`src/rtl/mrv1_pkg.sv`:
```
// Shared definitions for the mrv1 warp-control path: op encoding and default table widths.
package mrv1_pkg;

  typedef enum logic [1:0] {
    OpWspawn = 2'd0,
    OpTmc    = 2'd1,
    OpBar    = 2'd2,
    OpBarQry = 2'd3
  } xrv_tw_ctl_op_e;

  // Widths for the default core configuration (8 warps, 8 barriers).
  localparam int unsigned WIDW = $clog2(8);
  localparam int unsigned BIDW = $clog2(8);

  // Index width that stays legal for single-entry configurations.
  function automatic int unsigned clog2_min1(input int unsigned v);
    return (v <= 1) ? 1 : $clog2(v);
  endfunction

endpackage

```
`src/rtl/mrv1_barrier_table.sv`:
```
// Barrier table: per-barrier arrival count, latched size and waiting-warp mask.
// Decision for the arriving warp is combinational; the entry updates on the same edge.
module mrv1_barrier_table
  import mrv1_pkg::*;
#(
  parameter int unsigned NUM_WARPS_P    = 8,
  parameter int unsigned NUM_BARRIERS_P = 8,
  localparam int unsigned WidW = clog2_min1(NUM_WARPS_P),
  localparam int unsigned BidW = clog2_min1(NUM_BARRIERS_P),
  localparam int unsigned CntW = $clog2(NUM_WARPS_P + 1)
) (
  input  logic                   clk_i,
  input  logic                   rst_ni,
  input  logic                   arrive_i,
  input  logic [BidW-1:0]        bid_i,
  input  logic [WidW-1:0]        wid_i,
  input  logic [31:0]            size_i,
  output logic                   release_o,
  output logic [NUM_WARPS_P-1:0] release_wmask_o,
  output logic                   stall_o,
  output logic                   dup_o,
  output logic [CntW-1:0]        count_o
);

  logic [CntW-1:0]        cnt_q   [NUM_BARRIERS_P];
  logic [CntW-1:0]        cnt_d   [NUM_BARRIERS_P];
  logic [CntW-1:0]        szm1_q  [NUM_BARRIERS_P];
  logic [CntW-1:0]        szm1_d  [NUM_BARRIERS_P];
  logic [NUM_WARPS_P-1:0] wait_q  [NUM_BARRIERS_P];
  logic [NUM_WARPS_P-1:0] wait_d  [NUM_BARRIERS_P];

  logic [31:0]            size_clamp;
  logic [CntW-1:0]        szm1_new;
  logic [CntW-1:0]        szm1_eff;
  logic [NUM_WARPS_P-1:0] wid_bit;

  always_comb begin
    cnt_d  = cnt_q;
    szm1_d = szm1_q;
    wait_d = wait_q;

    size_clamp = (size_i == 32'd0) ? 32'd1 : size_i;
    if (size_clamp > 32'(NUM_WARPS_P)) size_clamp = 32'(NUM_WARPS_P);
    szm1_new = CntW'(size_clamp - 32'd1);
    // The size is only latched by the first arrival; later src1 values are ignored.
    szm1_eff = (cnt_q[bid_i] == '0) ? szm1_new : szm1_q[bid_i];
    wid_bit  = NUM_WARPS_P'(1) << wid_i;

    count_o         = cnt_q[bid_i];
    dup_o           = arrive_i & wait_q[bid_i][wid_i];
    release_o       = arrive_i & ~dup_o & (cnt_q[bid_i] == szm1_eff);
    stall_o         = arrive_i & ~dup_o & ~release_o;
    release_wmask_o = release_o ? (wait_q[bid_i] | wid_bit) : '0;

    if (release_o) begin
      cnt_d[bid_i]  = '0;
      szm1_d[bid_i] = '0;
      wait_d[bid_i] = '0;
    end else if (stall_o) begin
      cnt_d[bid_i]  = cnt_q[bid_i] + CntW'(1);
      szm1_d[bid_i] = szm1_eff;
      wait_d[bid_i] = wait_q[bid_i] | wid_bit;
    end
  end

  always_ff @(posedge clk_i) begin
    if (!rst_ni) begin
      for (int i = 0; i < int'(NUM_BARRIERS_P); i++) begin
        cnt_q[i]  <= '0;
        szm1_q[i] <= '0;
        wait_q[i] <= '0;
      end
    end else begin
      cnt_q  <= cnt_d;
      szm1_q <= szm1_d;
      wait_q <= wait_d;
    end
  end

endmodule

```
`src/rtl/mrv1_tw_ctl_unit.sv`:
```
// Warp-control execution unit: executes WSPAWN/TMC/BAR/BAR_QRY and drives scheduler side-band.
// Every result and side-band pulse is registered and appears exactly one cycle after accept.
module mrv1_tw_ctl_unit
  import mrv1_pkg::*;
#(
  parameter int unsigned NUM_WARPS_P    = 8,
  parameter int unsigned NUM_THREADS_P  = 4,
  parameter int unsigned NUM_BARRIERS_P = 8,
  parameter int unsigned ITAG_WIDTH_P   = 1,
  localparam int unsigned WidW = clog2_min1(NUM_WARPS_P),
  localparam int unsigned BidW = clog2_min1(NUM_BARRIERS_P)
) (
  input  logic                     clk_i,
  input  logic                     rst_ni,
  input  logic                     tw_ctl_req_i,
  output logic                     tw_ctl_rdy_o,
  input  xrv_tw_ctl_op_e           tw_ctl_opc_i,
  input  logic [WidW-1:0]          tw_ctl_wid_i,
  input  logic [31:0]              tw_ctl_src0_i,
  input  logic [31:0]              tw_ctl_src1_i,
  input  logic [ITAG_WIDTH_P-1:0]  tw_ctl_itag_i,
  output logic                     tw_ctl_done_o,
  output logic [31:0]              tw_ctl_wb_data_o,
  output logic [ITAG_WIDTH_P-1:0]  tw_ctl_itag_o,
  output logic                     tw_ctl_wspawn_vld_o,
  output logic [NUM_WARPS_P-1:0]   tw_ctl_wspawn_wmask_o,
  output logic [31:0]              tw_ctl_wspawn_pc_o,
  output logic                     tw_ctl_tmc_vld_o,
  output logic [WidW-1:0]          tw_ctl_tmc_wid_o,
  output logic [NUM_THREADS_P-1:0] tw_ctl_tmc_tmask_o,
  output logic                     tw_ctl_stall_vld_o,
  output logic [WidW-1:0]          tw_ctl_stall_wid_o,
  output logic                     tw_ctl_release_vld_o,
  output logic [NUM_WARPS_P-1:0]   tw_ctl_release_wmask_o,
  output logic                     tw_ctl_err_o
);

  localparam int unsigned CntW = $clog2(NUM_WARPS_P + 1);

  logic                     rdy_q, done_q, done_d, err_q, err_d;
  logic [31:0]              wb_q, wb_d, pc_q, pc_d;
  logic [ITAG_WIDTH_P-1:0]  itag_q, itag_d;
  logic                     spawn_q, spawn_d, tmc_q, tmc_d, stall_q, stall_d, rel_q, rel_d;
  logic [NUM_WARPS_P-1:0]   smask_q, smask_d, rmask_q, rmask_d;
  logic [WidW-1:0]          twid_q, twid_d, swid_q, swid_d;
  logic [NUM_THREADS_P-1:0] tmask_q, tmask_d;

  logic                     accept, bad_bid, arrive;
  logic [31:0]              spawn_n;
  logic                     tbl_release, tbl_stall, tbl_dup;
  logic [NUM_WARPS_P-1:0]   tbl_rmask;
  logic [CntW-1:0]          tbl_count;

  assign accept  = tw_ctl_req_i & rdy_q;
  assign bad_bid = tw_ctl_src0_i >= 32'(NUM_BARRIERS_P);
  assign arrive  = accept & (tw_ctl_opc_i == OpBar) & ~bad_bid;

  mrv1_barrier_table #(
    .NUM_WARPS_P    (NUM_WARPS_P),
    .NUM_BARRIERS_P (NUM_BARRIERS_P)
  ) u_barrier_table (
    .clk_i           (clk_i),
    .rst_ni          (rst_ni),
    .arrive_i        (arrive),
    .bid_i           (tw_ctl_src0_i[BidW-1:0]),
    .wid_i           (tw_ctl_wid_i),
    .size_i          (tw_ctl_src1_i),
    .release_o       (tbl_release),
    .release_wmask_o (tbl_rmask),
    .stall_o         (tbl_stall),
    .dup_o           (tbl_dup),
    .count_o         (tbl_count)
  );

  always_comb begin
    done_d  = 1'b0;
    itag_d  = '0;
    wb_d    = '0;
    spawn_d = 1'b0;
    smask_d = '0;
    pc_d    = '0;
    tmc_d   = 1'b0;
    twid_d  = '0;
    tmask_d = '0;
    stall_d = 1'b0;
    swid_d  = '0;
    rel_d   = 1'b0;
    rmask_d = '0;
    err_d   = err_q;
    spawn_n = (tw_ctl_src0_i > 32'(NUM_WARPS_P)) ? 32'(NUM_WARPS_P) : tw_ctl_src0_i;

    if (accept) begin
      done_d = 1'b1;
      itag_d = tw_ctl_itag_i;
      unique case (tw_ctl_opc_i)
        OpWspawn: begin
          // The issuing warp (warp 0) is already running, so bit 0 is never spawned.
          if (spawn_n > 32'd1) begin
            spawn_d = 1'b1;
            pc_d    = tw_ctl_src1_i;
            for (int i = 1; i < int'(NUM_WARPS_P); i++) smask_d[i] = (32'(i) < spawn_n);
          end
        end
        OpTmc: begin
          tmc_d   = 1'b1;
          twid_d  = tw_ctl_wid_i;
          tmask_d = tw_ctl_src0_i[NUM_THREADS_P-1:0];
        end
        OpBar: begin
          if (bad_bid || tbl_dup) err_d = 1'b1;
          rel_d   = tbl_release;
          rmask_d = tbl_rmask;
          stall_d = tbl_stall;
          swid_d  = tbl_stall ? tw_ctl_wid_i : '0;
        end
        OpBarQry: begin
          if (bad_bid) err_d = 1'b1;
          else         wb_d  = 32'(tbl_count);
        end
        default: ;
      endcase
    end
  end

  always_ff @(posedge clk_i) begin
    if (!rst_ni) begin
      rdy_q   <= 1'b0;
      done_q  <= 1'b0;
      itag_q  <= '0;
      wb_q    <= '0;
      spawn_q <= 1'b0;
      smask_q <= '0;
      pc_q    <= '0;
      tmc_q   <= 1'b0;
      twid_q  <= '0;
      tmask_q <= '0;
      stall_q <= 1'b0;
      swid_q  <= '0;
      rel_q   <= 1'b0;
      rmask_q <= '0;
      err_q   <= 1'b0;
    end else begin
      rdy_q   <= 1'b1;
      done_q  <= done_d;
      itag_q  <= itag_d;
      wb_q    <= wb_d;
      spawn_q <= spawn_d;
      smask_q <= smask_d;
      pc_q    <= pc_d;
      tmc_q   <= tmc_d;
      twid_q  <= twid_d;
      tmask_q <= tmask_d;
      stall_q <= stall_d;
      swid_q  <= swid_d;
      rel_q   <= rel_d;
      rmask_q <= rmask_d;
      err_q   <= err_d;
    end
  end

  assign tw_ctl_rdy_o           = rdy_q;
  assign tw_ctl_done_o          = done_q;
  assign tw_ctl_itag_o          = itag_q;
  assign tw_ctl_wb_data_o       = wb_q;
  assign tw_ctl_wspawn_vld_o    = spawn_q;
  assign tw_ctl_wspawn_wmask_o  = smask_q;
  assign tw_ctl_wspawn_pc_o     = pc_q;
  assign tw_ctl_tmc_vld_o       = tmc_q;
  assign tw_ctl_tmc_wid_o       = twid_q;
  assign tw_ctl_tmc_tmask_o     = tmask_q;
  assign tw_ctl_stall_vld_o     = stall_q;
  assign tw_ctl_stall_wid_o     = swid_q;
  assign tw_ctl_release_vld_o   = rel_q;
  assign tw_ctl_release_wmask_o = rmask_q;
  assign tw_ctl_err_o           = err_q;

endmodule
```
`config.mk`:
```
export PLATFORM = asap7
export DESIGN_NAME = mrv1_tw_ctl_unit
export DESIGN_NICKNAME = d
export VERILOG_FILES = /design/src/rtl/mrv1_pkg.sv /design/src/rtl/mrv1_barrier_table.sv /design/src/rtl/mrv1_tw_ctl_unit.sv
export SDC_FILE = /design/constraint.sdc
export NUM_CORES = 1
export LEC_CHECK = 0
export BUFFER_PORTS_ARGS = -buffer_cell BUFx2_ASAP7_75t_R
export CAP_MARGIN = 20
export CORE_AREA = 1 1 16.4 16.6
export CORNER = BC
export CTS_BUF_LIST = BUFx4_ASAP7_75t_R BUFx8_ASAP7_75t_R BUFx16f_ASAP7_75t_R
export DETAILED_ROUTE_END_ITERATION = 6
export DIE_AREA = 0 0 17.4 17.6
export PLACE_DENSITY = 0.82
export REMOVE_ABC_BUFFERS = 1
export SETUP_SLACK_MARGIN = 10.0
export SLEW_MARGIN = 40
export SYNTH_ARGS = -nofsm -noshare
export SYNTH_HDL_FRONTEND = slang
export SYNTH_HIERARCHICAL = 1
export SYNTH_MINIMUM_KEEP_SIZE = 0
export SYNTH_SLANG_ARGS = --single-unit
```
`constraint.sdc`:
```
# times in ps, capacitances in fF
create_clock -name clk_i -period 375 [get_ports clk_i]
set_input_delay 75 -clock clk_i [delete_from_list [all_inputs] [get_ports clk_i]]
set_output_delay 75 -clock clk_i [all_outputs]
set_load 1 [all_outputs]
```
=== Word level (Yosys, flattened, before mapping) ===
Cells that the tools add are included.

* Reductions and logical operators: 17
* Muxes and demuxes: 35
* Order comparisons: 14
* Bitwise gates (word level): 20
* Shift-type cells: 1
* Eq/ne operators: 6
* Add/sub/neg operators: 2

{| class="wikitable"
|+ Operators by type and width
! operator !! number
|-
| $mux W32 || 6
|-
| $lt A3 B32 Y1 const A || 4
|-
| $mux W64 || 2
|-
| $and A32 B32 Y32 || 2
|-
| $and A64 B64 Y64 || 1
|-
| $bwmux W32 || 2
|-
| $bwmux W64 || 1
|-
| $gt A32 B4 Y1 const B || 2
|-
| $lt A2 B32 Y1 const A || 2
|-
| $not A64 Y64 || 1
|-
| $ge A32 B4 Y1 const B || 1
|-
| $gt A32 B1 Y1 const B || 1
|-
| $logic_not A32 Y1 || 1
|-
| $lt A1 B32 Y1 const A || 1
|-
| $not A32 Y32 || 1
|-
| $mux W4 || 7
|-
| $bmux W4 S3 || 2
|-
| $bmux W8 S3 || 1
|-
| $demux W8 S3 || 1
|-
| $mux W8 || 3
|-
| $reduce_and A4 Y1 || 4
|-
| $demux W4 S3 || 1
|-
| $reduce_and A3 Y1 || 4
|-
| $or A8 B8 Y8 || 1
|-
| other kinds (24) || 43
|}

* Bits in registers: 226
* Output and inout port bits: 98

=== Longest topological paths before layout ===
Gate-level depths: netlist (run 1).

* Word-level depth: 14
* Mapped depth: 14

=== Cells and area by module ===
The synthesis (run 1) kept the hierarchy.

{| class="wikitable"
|+ By module, submodules not included
! module !! sequential area each (µm²) !! area an instance (µm²) !! cells an instance !! times used
|-
| mrv1_barrier_table || 37.325 || 97.628 || 763 || 1
|-
| mrv1_tw_ctl_unit || 20.120 || 35.284 || 272 || 1
|}

=== Least setup slack after synthesis (run 1) ===
OpenSTA, ideal clock, no wires.

* Path type: input -> register
* Start: input port tw_ctl_src0_i[0]
* End: register swid_q[0], in the netlist tw_ctl_stall_wid_o[0]
* Path buffers: 3
* Arrival time: 345.6 ps
* Stages: 13
* Library setup time: 15.3 ps
* Path slack: 14.1 ps
* Cells stage by stage: BUFx6f > BUFx12f > NAND2x1 > OA211x2 > OR3x1 > AND2x4 > OR5x1 > AND3x1 > OA211x2 > NAND2x2 > BUFx2 > AND2x2 > AND3x1

{| class="wikitable"
|+ RTL lines
! element !! RTL line !! source
|-
| start, declared || mrv1_tw_ctl_unit.sv:19 || <nowiki>input logic [31:0] tw_ctl_src0_i,</nowiki>
|-
| $not A3 Y4 (*) || n/a ||
|-
| $bmux W4 S3 (*) || n/a ||
|-
| $mux W4 (*) (2 in a row) || n/a ||
|-
| net tbl_count[2] || mrv1_tw_ctl_unit.sv:52 || <nowiki>logic [CntW-1:0] tbl_count;</nowiki>
|-
| $logic_not A4 Y1 || mrv1_barrier_table.sv:46 || <nowiki>szm1_eff = (cnt_q[bid_i] == '0) ? szm1_new : szm1_q[bid_i];</nowiki>
|-
| $mux W4 || mrv1_barrier_table.sv:46 ||
|-
| $eq A4 B4 Y1 (*) || mrv1_barrier_table.sv:51 || <nowiki>release_o = arrive_i & ~dup_o & (cnt_q[bid_i] == szm1_eff);</nowiki>
|-
| $and A1 B1 Y1 (*) || mrv1_barrier_table.sv:51 ||
|-
| $not A1 Y1 (*) || mrv1_barrier_table.sv:52 || <nowiki>stall_o = arrive_i & ~dup_o & ~release_o;</nowiki>
|-
| $and A1 B1 Y1 (*) || mrv1_barrier_table.sv:52 ||
|-
| net tbl_stall || mrv1_tw_ctl_unit.sv:50 || <nowiki>logic tbl_release, tbl_stall, tbl_dup;</nowiki>
|-
| $reduce_and A4 Y1 (no source line) (*) || n/a ||
|-
| end signal, assigned || mrv1_tw_ctl_unit.sv:154 || <nowiki>swid_q <= swid_d;</nowiki>
|-
| end, declared || mrv1_tw_ctl_unit.sv:45 || <nowiki>logic [WidW-1:0] twid_q, twid_d, swid_q, swid_d;</nowiki>
|}

The timed path passes the listed nets; every way through them passes the cells marked *. The select of a mux whose other input is x is not followed.
A chain may end at the register's enable or synchronous reset.

=== Worst setup path after layout (run 1) ===
* Start: input port tw_ctl_src0_i[0]
* End: register u_barrier_table/wait_q[0] (netlist name)

* Word-level cells in the longest chain between the ends: 13

{| class="wikitable"
|+ Ends and longest elaborated chain
! element !! RTL line !! source
|-
| $not A3 Y4 (not written as such) || n/a ||
|-
| $bmux W8 S3 || mrv1_barrier_table.sv:50, mrv1_barrier_table.sv:62 ||
|-
| $mux W8 (not written as such) (2 in a row) || mrv1_barrier_table.sv:50, mrv1_barrier_table.sv:62 ||
|-
| $bmux W1 S3 || mrv1_barrier_table.sv:50 || <nowiki>dup_o = arrive_i & wait_q[bid_i][wid_i];</nowiki>
|-
| $mux W1 (not written as such) || mrv1_barrier_table.sv:50 ||
|-
| $and A1 B1 Y1 || mrv1_barrier_table.sv:50 ||
|-
| $not A1 Y1 || mrv1_barrier_table.sv:51, mrv1_barrier_table.sv:52 ||
|-
| $and A1 B1 Y1 || mrv1_barrier_table.sv:51, mrv1_barrier_table.sv:52 ||
|-
| $and A1 B1 Y1 || mrv1_barrier_table.sv:51 ||
|-
| $not A1 Y1 || mrv1_barrier_table.sv:52 ||
|-
| $and A1 B1 Y1 || mrv1_barrier_table.sv:52 ||
|-
| $reduce_bool A2 Y1 (no source line) || n/a ||
|-
| end signal, assigned || mrv1_barrier_table.sv:76 || <nowiki>wait_q <= wait_d;</nowiki>
|-
| end, declared || mrv1_barrier_table.sv:29 || <nowiki>logic [NUM_WARPS_P-1:0] wait_q [NUM_BARRIERS_P];</nowiki>
|}

Parallel ways exist; a longest one is shown, timed or not. The select of a mux whose other input is x is not followed.

==> results of run 1 <==
## flip-flops by register name (all words and copies together), names as in the netlist, 3 cells and up
register and cells:
tw_ctl_release_wmask_o 8, tw_ctl_stall_wid_o 3, tw_ctl_tmc_tmask_o 4, tw_ctl_tmc_wid_o 3, tw_ctl_wb_data_o 4, tw_ctl_wspawn_pc_o 32, tw_ctl_wspawn_wmask_o 7, u_barrier_table/cnt_q 32
u_barrier_table/szm1_q 32, u_barrier_table/wait_q 64
## logic make-up (layout without fill, tap and decap cells)
logic type             Yosys count  after routing  synth area share, %
AND/OR/NAND/NOR                287            287                 20.3
XOR/XNOR                         2              2                0.241
other                            1             29               0.0329
buffers and inverters          308            470                 14.1
AO/OA/AOI/OAI                  240            240                 22.1
flip-flops                     197            197                 43.2
## cell usage in the layout (no fill, tap or decap), types with 17 or more instances in the layout
| cell type | instances |
|---|---|
| AND3x2 | 33 |
| OA21x2 | 18 |
| AO32x1 | 35 |
| AO21x1 | 23 |
| BUFx2 | 141 |
| DFFHQNx1 | 197 |
| BUFx6f | 25 |
| AND2x2 | 71 |
| TIELOx1 | 29 |
| OA211x2 | 30 |
| BUFx16f | 17 |
| AND3x1 | 50 |
| INVx1 | 209 |
| NOR2x1 | 23 |
| OR4x1 | 25 |
| OR3x1 | 20 |
| NAND2x1 | 36 |
| BUFx3 | 60 |
| AO22x1 | 31 |
| AO32x2 | 70 |
## through the flow
stage / hold WS (ps) / utilization (%) / setup WS [ps] / std cells / setup TNS (ps)
detailed placement: 43.2 / 62.4 / -7.05 / 1307 / -173
floorplan: 42.2 / - / -84.7 / 967 / -9563
finish: 4.51 / 65.7 / 60.7 / 1339 / 0
global placement: 42.7 / 62.4 / -6.55 / 1307 / -120
CTS: 1.50 / 65.7 / 71.6 / 1339 / 0
global route: 1.85 / 65.7 / 63.6 / 1339 / 0
## report_power, final
part	internal, uW	switching [uW]
sequential	795	0.847
combinational	65.9	86.2
clock	485	375
## synthesized netlist by cell type, drive strengths merged
master / number / area share (%)
AO21: 23 / 1.5
AOI211: 6 / 0.79
OA21: 18 / 1.4
OA211: 30 / 2.6
AND4: 5 / 0.39
OR5: 5 / 0.44
OR3: 21 / 1.4
NOR2: 24 / 1.6
OA22: 3 / 0.33
AOI22: 5 / 0.55
AND5: 1 / 0.088
NAND2: 38 / 2.6
TIELO: 1 / 0.033
NOR3: 3 / 0.36
BUF: 96 / 7.1
INV: 212 / 7.0
AOI221: 2 / 0.31
AND2: 76 / 5.2
AO32: 105 / 10
NAND3: 1 / 0.12
DFFHQN: 197 / 43
OAI21: 4 / 0.35
XOR2: 1 / 0.12
OR2: 5 / 0.33
AOI21: 10 / 0.88
XNOR2: 1 / 0.12
AO221: 1 / 0.11
AO22: 31 / 3.1
AND3: 83 / 5.8
OAI22: 2 / 0.22
OR4: 25 / 1.9
## worst max-delay path: cells and delay by family
kind / cells / cell delay (ps)
buffers and inverters: 3 / 77
and+or+nand+nor: 3 / 53
AOI/OAI and AO/OA: 6 / 150
## final cells by class
type	instances	area share (%)
Clock buffer	20	3.71
Sequential cell	197	37.0
Multi-Input combinational cell	529	36.5
Tap cell	114	2.14
Clock inverter	12	1.41
Tie cell	29	0.817
Timing Repair Buffer	226	12.4
Inverter	212	6.01
## final timing paths
| path | to | start | slack, ps |
|---|---|---|---|
| setup / recovery | u_barrier_table/wait_q[0] | tw_ctl_src0_i[0] | 61 |
| hold / removal | tw_ctl_wspawn_pc_o[11] | tw_ctl_src1_i[11] | 5 |
| setup reg to reg | u_barrier_table/szm1_q[20] | u_barrier_table/cnt_q[26] | 81 |
| hold reg to reg | u_barrier_table/wait_q[53] | u_barrier_table/wait_q[53] | 44 |
## per-layer routing
| layer | global-route usage (%) | up-vias | share of wire, % |
|---|---|---|---|
| M1 | - | 3851 | - |
| M2 | 29.0 | 5281 | 34 |
| M3 | 23.6 | 870 | 46 |
| M4 | 3.75 | 78 | 18 |
| M5 | 2.86 | 2 | 2.5 |
| M6 | 0 | 0 | 0.032 |
| M7 | 0 | - | 0 |
==> metrics.md, run 1 <==
| Metric | Value |
|---|---|
| M3 wire len | 1430 um |
| GRT Util Overall | about an eighth |
| Placed Area | 147 um^2 |
| Status | finished clean |
| Fraction of layout cells with a size suffix above 1 | about two fifths |
| Skew final | 7.18 ps |
| Crit-path cells | BUFx2 > BUFx6f > NAND2x2 > OA22x2 > OA211x2 > AO21x1 > AND4x1 > AO32x1 > OA211x2 > NAND2x2 > BUFx6f > AO32x2 |
| WS Path Type | in -> reg |
| Final period util | 83.8% |
| Syn. warnings | 33 |
| Synth Register Bits | 197 |
| Area grow syn2layout | 16.8% |
| I/O Pins | 171 |
| Maxcap violations | 0 |
| Slowest cell delay on critical path | 31 ps |
| Final setup fails | 0 |
| Slew @ Worst Pin | approximately 130 ps |
| Avg Synthesized Cell Area | 0.128 um^2 |
| Vias in the first global route | 8,910 |
| Worst skew pair latency | 80 ps |
| Min-Delay Path Class | in -> reg |
| DPL Wire Length | 2230 um |
| Die height | 17.6 um |
| Max clock buf depth | 2 |
| Cells after Synth | 1,035 |
| Via-to-Cell Ratio | approximately 7.5 |
| Sequential cell area | 57.4 um^2 |
| Multi-input logic area | 56.7 um^2 |
| Clock slew at reported path FFs | between 10 and 15 ps |
| Via count | 10.1k |
| Yosys cell types | 44 |
| CP Capture Type | register |
| Slew HR | 59.0% |
| Residual DRC count | 0 |
| Min Tclk post-route | around 310 ps |
| Clock root buffer | BUFx4 |
| Routed length on M2 | ~1100 um |
| Full die area | 306 um^2 |
| F_max | about 3200 MHz |
| Fillers | 1,098 |
| Grt total ovfl | 0 |
| Design area | approximately 160 um^2 |
| Hold depth | 2 |
| Sequential-to-total area share from yosys stat | about 43% |
| First-pass GRT wire length | 4710 um |
| Final hold viol count | 0 |
| Core Area | 236 um^2 |
| Max FO, Critical Path | 31 |
| Post-Syn Area | 133 um^2 |
| Pwr/cell area | 11,700 nW/um^2 |
| Die width | 17.4 um |
| First-pass DRT Iterations | 4 |
| Buffers on Ports | 141 |
| TritonCTS clock tree | built |
| Worst EP required | approximately 440 ps |
| Worst Path Arrival | 375 ps |
| ANT nets after route | 0 |
| Sink Count | roughly 200 |
| Total CTS buffers | 17 |
| # nets final | 1,285 |
| Total wire length | 3120 um |
| Final RePlAce weighted congestion | 0.587 |
| Peak supply drop | 5100 uV |
| Post-CTS Hold Buffers | 0 |
| Largest net degree at the start of global routing | ~40 |
| DR WL M4 | roughly 550 um |
| R2R cell count | 11 |
| CP startpoint kind | primary input |
| Initial Utilization | 56.3% |
| CTS resizes | 0 |
| Routed wire length per instance | 2.33 um |
| P_leak | 0.103 uW |
| RSZ-0062 raised after global routing | false |
| Max Slew Vio Count | 0 |
| H-tree depth | 4 |
| Overall power | 1810 uW |
| Starting DRT DRC Count | 314 |
| Crit-path slowest cell | OA211x2 |
| Postcts setup bufs | 0 |
| # rows | 57 |
| ANT cells | 0 |
Note: power is estimated with default switching activity, not from simulation.
==> inputs of run 2 (changes only) <==
--- a/config.mk
+++ b/config.mk
@@ -7,12 +7,12 @@
 export LEC_CHECK = 0
 export BUFFER_PORTS_ARGS = -buffer_cell BUFx2_ASAP7_75t_R
 export CAP_MARGIN = 20
-export CORE_AREA = 1 1 16.4 16.6
+export CORE_AREA = 1 1 17.1 17.3
 export CORNER = BC
 export CTS_BUF_LIST = BUFx4_ASAP7_75t_R BUFx8_ASAP7_75t_R BUFx16f_ASAP7_75t_R
 export DETAILED_ROUTE_END_ITERATION = 6
-export DIE_AREA = 0 0 17.4 17.6
-export PLACE_DENSITY = 0.82
+export DIE_AREA = 0 0 18.1 18.3
+export PLACE_DENSITY = 0.79
 export REMOVE_ABC_BUFFERS = 1
 export SETUP_SLACK_MARGIN = 10.0
 export SLEW_MARGIN = 40
==> constraint.sdc (replaced) <==
# times in ps, capacitances in fF
create_clock -name clk_i -period 260 [get_ports clk_i]
set_input_delay 52 -clock clk_i [delete_from_list [all_inputs] [get_ports clk_i]]
set_output_delay 52 -clock clk_i [all_outputs]
set_load 1 [all_outputs]
==> run 2 against run 1 <==
Against the previous run: count of clock-buffer cells in the layout down 3; die area up 8.2%; combinational power grew 74%; the flow now finishes with violations (setup timing); critical endpoint is now u_barrier_table/wait_q[13]; non-clock buffer count up 131.
==> metrics.md, run 2 (synthesis results as in run 1) <==
| Metric | Value |
|---|---|
| Max FFs per register | 64 (unchanged) |
| Skew final | 10.8 ps (+3.65 ps) |
| Cell internal pwr | 1940 uW (+44%) |
| Reg power frac | 42.9% (-1.1 points) |
| Via count | 11.1k (+10%) |
| Starting DRT DRC Count | 284 (-9.6%) |
| Clock slew at reported path FFs | 19 ps (+6 ps) |
| Largest net degree at the start of global routing | 41 (unchanged) |
| Fraction of layout cells with a size suffix above 1 | 47.9% (+6.8 points) |
| Area grow syn2layout | 27.5% |
| Final period util | 114% |
| H-tree depth | 4 (unchanged) |
| Fillers | 1,138 (+3.6%) |
| GRT Util Overall | 12.3% (+0.21 points) |
| Grt total ovfl | 0 (unchanged) |
| CP Capture Type | register |
| Routed length on M2 | 1170 um (+11%) |
| Peak supply drop | 9540 uV (+87%) |
| Final hold viol count | 0 (unchanged) |
| Total wire length | 3530 um (+13%) |
| # rows | 60 (+5.3%) |
| RSZ-0062 raised after global routing | true |
| Commonest non-fill, non-tap cell in the layout | INVx1 |
| # nets final | 1,417 (+10%) |
| Worst Path Arrival | 374 ps (about the same) |
| DPL Wire Length | 2370 um (+6.5%) |
| Sw Share | 27.3% (+1.8 points) |
| Pwr/cell area | 15,800 nW/um^2 (+35%) |
| F_max | 3370 MHz |
| CP startpoint kind | register |
| ANT nets after route | 0 (unchanged) |
| ANT cells | 0 (unchanged) |
| Overall power | 2670 uW (+48%) |
| Die height | 18.3 um (+4.0%) |
| Routed wire length per instance | 2.39 um (+2.5%) |
| Slew HR | 73.8% (+15 points) |
| Crit-path slowest cell | DFFHQNx1 |
| Most frequent cells in the layout | INVx1 (208), BUFx2 (206), DFFHQNx1 (197), BUFx3 (105), AO32x2 (70) |
| TritonCTS clock tree | built |
| First-pass DRT Iterations | 4 (unchanged) |
| Vias in the first global route | 9,876 (+11%) |
| Register bank with the most flops | u_barrier_table/wait_q |
| Gate power share | 9.9% (+1.5 points) |
| Via-to-Cell Ratio | 7.52 (-0.15%) |
| Switching pwr | 731 uW (+58%) |
| Final setup fails | 141 (+141) |
| Full die area | 331 um^2 (+8.2%) |
| Max Slew Vio Count | 0 (unchanged) |
| P_leak | 0.117 uW (+13%) |
| Status | finished, violations left |
| Min-Delay Path Class | in -> reg |
| M3 wire len | 1680 um (+17%) |
| Max clock buf depth | 2 (unchanged) |
| Maxcap violations | 0 (unchanged) |
| Total CTS buffers | 17 (unchanged) |
| Initial Utilization | 51.2% (-5.2 points) |
| Buffers on Ports | 141 (unchanged) |
| Core Area | 260 um^2 (+10%) |
| Worst EP required | 337 ps (-98 ps) |
| I/O Pins | 171 (unchanged) |
| Max FO, Critical Path | 12 (-61%) |
| Final core occ | 65.2% (-0.52 points) |
| Final RePlAce weighted congestion | 0.569 (-3.0%) |
| Sink Count | 197 (unchanged) |
| WS Path Type | reg -> reg |
| Slowest cell delay on critical path | 45 ps (+13 ps) |
| Clock root buffer | BUFx4 |
| Failing checks | setup timing |
| Slew @ Worst Pin | 83.8 ps (-47.3 ps) |
| Clock network power share | 47.3% (-0.2 points) |
| Final worst setup slack | -36.8 ps (-97.5 ps) |
| Worst skew pair latency | 84 ps (+4 ps) |
| First-pass GRT wire length | 5220 um (+11%) |
| Residual DRC count | 0 (unchanged) |
| CP most frequent cell | OR3x1 |
| Die width | 18.1 um (+4.0%) |
| Crit-path cells | NAND2x1 > OA211x2 > OR3x1 > AOI22x1 > AND3x1 > OR3x1 > AND4x2 > NAND2x2 > BUFx3 > BUFx6f > AO32x2 |
| Min Tclk post-route | 297 ps |
| DR WL M4 | 596 um (+7.6%) |
## run 2: final cells by class
type                            count  area (um^2)  area share (%)
Multi-Input combinational cell    530         57.5            33.9
Timing Repair Buffer              357         30.9            18.3
Clock buffer                       17         5.23            3.09
Clock inverter                     15         4.26            2.51
Tap cell                          120         3.50            2.06
Inverter                          212         9.35            5.51
Tie cell                           29         1.27           0.748
Sequential cell                   197         57.4            33.9
## run 2: critical path: cells and delay by family (launching register included)
kind | cells | cell delay, ps
AO/OA/AOI/OAI | 3 | 75
buffers and inverters | 2 | 34
flip-flops | 1 | 45
AND/OR/NAND/NOR | 6 | 128
## run 2: power by group through the flow
stage	clock network [uW]	logic, uW	registers (uW)
after global placement	0	236	1190
after floorplan	0	106	1190
after detailed placement	0	237	1190
final	1260	264	1150
after CTS	1260	256	1150
after global routing	1300	271	1150
## run 2: worst paths after layout
| kind | startpoint | cells past startpoint | to | slack [ps] |
|---|---|---|---|---|
| worst min-delay path | tw_ctl_wid_i[2] | 3 | tw_ctl_stall_wid_o[2] | 2 |
| worst max register to register | u_barrier_table/cnt_q[18] | 11 | u_barrier_table/wait_q[13] | -37 |
| worst max-delay path | u_barrier_table/cnt_q[18] | 11 | u_barrier_table/wait_q[13] | -37 |
| worst min register to register | u_barrier_table/wait_q[56] | 2 | u_barrier_table/wait_q[56] | 44 |
## run 2: through the flow
step | instances | setup slack, ps | hold WS, ps | instance area (um^2) | setup TNS (ps)
2_1_floorplan | 967 | -177 | 42.2 | 125 | -22354
3_3_place_gp | 1364 | -98.1 | 42.7 | 152 | -12697
3_5_place_dp | 1364 | -102 | 43.3 | 152 | -13065
4_1_cts | 1467 | -23.0 | 0.819 | 168 | -2487
5_1_grt | 1477 | -38.9 | 0.692 | 169 | -4468
6_report | 1477 | -36.8 | 1.70 | 169 | -4015
## run 2: layer usage
metal,global-route usage (%),vias to the layer above,share of wire [%]
M3,25.0,1045,48
M6,0,0,0
M7,0,-,0
M4,3.85,95,17
M2,28.9,5848,33
M5,2.38,0,2.4
M1,-,4116,-
## run 2: what timing repair did
item / in CTS / in global routing
gates cloned: 2 / 3
endpoints found under the hold margin: 36 / 3
setup endpoints to repair: 141 / 141
pin swaps: 3 / 12
setup buffers: 6 / 5
hold buffers: 63 / 3
resized for setup: 18 / 25
==> inputs of run 3 (changes only) <==
--- a/config.mk
+++ b/config.mk
@@ -7,12 +7,12 @@
 export LEC_CHECK = 0
 export BUFFER_PORTS_ARGS = -buffer_cell BUFx2_ASAP7_75t_R
 export CAP_MARGIN = 20
-export CORE_AREA = 1 1 17.1 17.3
+export CORE_AREA = 1 1 16.7 18.4
 export CORNER = BC
 export CTS_BUF_LIST = BUFx4_ASAP7_75t_R BUFx8_ASAP7_75t_R BUFx16f_ASAP7_75t_R
 export DETAILED_ROUTE_END_ITERATION = 6
-export DIE_AREA = 0 0 18.1 18.3
-export PLACE_DENSITY = 0.79
+export DIE_AREA = 0 0 17.7 19.4
+export PLACE_DENSITY = 0.77
 export REMOVE_ABC_BUFFERS = 1
 export SETUP_SLACK_MARGIN = 10.0
 export SLEW_MARGIN = 40
==> run 3 against run 2 <==
Against the previous run: sequential cell count is the same; via count shrank 1.7%; final cell count grew 0.41%; global-route usage shrank 0.29 points; clock skew shrank 0.81 ps; critical path depth shrank 1; sequential power is essentially flat; first-iteration DRC count grew 32%; maximum frequency shrank 0.33%; critical endpoint is now u_barrier_table/wait_q[26]; worst hold slack lost 0.49 ps; largest power group unchanged; the run still ends with setup timing unresolved; setup slack lost 0.99 ps.
==> metrics.md, run 3 (synthesis results as in run 1) <==
| Metric | Value |
|---|---|
| Placed Area | 153 um^2 (about the same) |
| Via count | 10.9k (-1.7%) |
| Core Area | 271 um^2 (+4.2%) |
| Register bank with the most flops | u_barrier_table/wait_q |
| TritonCTS clock tree | built |
| Fraction of layout cells with a size suffix above 1 | 47.1% (-0.81 points) |
| Fin cells | 1,483 (+0.41%) |
| Final hold viol count | 0 (unchanged) |
| # nets final | 1,415 (-0.14%) |
| Buffers on Ports | 141 (unchanged) |
| Total CTS buffers | 17 (unchanged) |
| Via-to-Cell Ratio | 7.36 (-2.1%) |
| Max clock buf depth | 2 (unchanged) |
| Skew final | 10.0 ps (-0.811 ps) |
| GRT Util Overall | 12.0% (-0.29 points) |
| Maxcap violations | 0 (unchanged) |
| CP Capture Type | register |
| Initial Utilization | 49.1% (-2.0 points) |
| Die width | 17.7 um (-2.2%) |
| Failing checks | setup timing |
| Clock root buffer | BUFx4 |
| Max Slew Vio Count | 0 (unchanged) |
| Sink Count | 197 (unchanged) |
| Starting DRT DRC Count | 374 (+32%) |
| Final setup fails | 141 (unchanged) |
| Pwr/cell area | 15,900 nW/um^2 (+1.1%) |
| First-pass DRT Iterations | 4 (unchanged) |
| First-pass GRT wire length | 5260 um (+0.73%) |
| Most frequent cells in the layout | INVx1 (208), BUFx2 (205), DFFHQNx1 (197), BUFx3 (110), AO32x2 (70) |
| Final worst setup slack | -37.7 ps (-0.990 ps) |
| Min-Delay Path Class | in -> reg |
| P_leak | 0.116 uW (-0.73%) |
| ANT cells | 0 (unchanged) |
| Die height | 19.4 um (+6.0%) |
| Slew @ Worst Pin | 82.7 ps (-1.16 ps) |
| Peak supply drop | 10,300 uV (+7.7%) |
| ANT nets after route | 0 (unchanged) |
| Slew HR | 74.2% (+0.36 points) |
| I/O Pins | 171 (unchanged) |
| Vias in the first global route | 9,630 (-2.5%) |
| Commonest non-fill, non-tap cell in the layout | INVx1 |
| Worst EP required | 332 ps (-5 ps) |
| Residual DRC count | 0 (unchanged) |
| Cell Count Post-Placement | 1,373 (+0.66%) |
| Routed wire length per instance | 2.35 um (-1.4%) |
| WS Path Type | reg -> reg |
| CP startpoint kind | register |
| # rows | 64 (+6.7%) |
| RSZ-0062 raised after global routing | true |
| H-tree depth | 4 (unchanged) |
| DPL Wire Length | 2380 um (+0.48%) |
| Full die area | 343 um^2 (+3.7%) |
| Max FFs per register | 64 (unchanged) |
| Overall power | 2670 uW (about the same) |
| Min Tclk post-route | 298 ps (+0.990 ps) |
| Status | finished, violations left |
| Total wire length | 3490 um (-1.0%) |
| Max FO, Critical Path | 36 (+24) |
| F_max | 3360 MHz (-0.33%) |
| Final RePlAce weighted congestion | 0.565 (-0.72%) |
| Largest net degree at the start of global routing | 37 (-9.8%) |
| Grt total ovfl | 0 (unchanged) |
| Final period util | 115% (+0.38 points) |
| Worst skew pair latency | 83 ps (about the same) |
| Clock slew at reported path FFs | 15 ps (-4 ps) |
| Worst Path Arrival | 370 ps (-4 ps) |
| Area grow syn2layout | 26.2% |
| Design area | 168 um^2 (-1.0%) |
==> run 3: cell count changes in the layout (fill, tap and decap cells not counted), moves of 2 or more <==
| cell | delta |
|---|---|
| CKINVDCx10 | -3 |
| BUFx3 | +5 |
| BUFx16f | +2 |
| BUFx6f | -3 |
| INVx8 | +2 |
| INVx6 | +2 |
| AO22x2 | -9 |
| BUFx4f | -3 |
| AO22x1 | +9 |
| CKINVDCx6p67 | -4 |
==> run 3: what timing repair did <==
| action | CTS | global route |
|---|---|---|
| pin swaps | 10 | 8 |
| endpoints found under the hold margin | 36 | 0 |
| setup buffers | 5 | 5 |
| cloned | 1 | 5 |
| hold buffers | 63 | 0 |
| endpoints found under the setup margin | 141 | 141 |
| resized for setup | 8 | 19 |
==> run 3: metal layers <==
layer	track usage [%]	wire length [um]	share of wire [%]
M5	2.88	92	2.6
M7	0	1	0.029
M2	27.8	1190	34
M4	3.75	519	15
M6	0	0	0
M3	24.1	1690	48
==> run 3: metrics by stage <==
step / hold WS, ps / setup slack [ps] / utilization (%) / TNS (ps)
after floorplan: 42.2 / -177 / - / -22354
after global placement: 42.7 / -95.2 / 56.4 / -12176
after detailed placement: 43.3 / -101 / 56.4 / -12714
after CTS: 1.51 / -27.9 / 61.4 / -2857
after global routing: 1.12 / -41.8 / 62.0 / -4870
final: 1.21 / -37.7 / 62.0 / -4014
==> run 3: final cells by class <==
type	count	area, um^2
Clock buffer	20	5.98
Clock inverter	12	2.23
Fill cell	1189	103
Inverter	212	9.35
Multi-Input combinational cell	530	57.2
Sequential cell	197	57.4
Tap cell	128	3.73
Tie cell	29	1.27
Timing Repair Buffer	355	30.5
==> run 3: critical path: stages (launching register included) <==
cell and delay, ps:
DFFHQNx1 44, NAND2x1 8, OA211x2 26, OR3x1 26
AOI22x1 23, AOI211x1 26, OR3x1 26, AND4x2 21
NAND2x2 21, BUFx12f 20, AO32x2 28
==> run 3: worst paths after layout <==
path                                  start  slack (ps)                          to  cells past startpoint
setup / recovery  u_barrier_table/cnt_q[17]         -38  u_barrier_table/wait_q[26]                     10
hold / removal              tw_ctl_opc_i[0]           1            tw_ctl_tmc_vld_o                      3
setup reg to reg  u_barrier_table/cnt_q[17]         -38  u_barrier_table/wait_q[26]                     10
hold reg to reg   u_barrier_table/szm1_q[7]          44   u_barrier_table/szm1_q[7]                      2
==> run 3: where the power goes <==
| part | switching, uW | internal [uW] |
|---|---|---|
| sequential | 1.31 | 1150 |
| combinational | 135 | 125 |
| clock | 542 | 724 |
| total | 679 | 2000 |
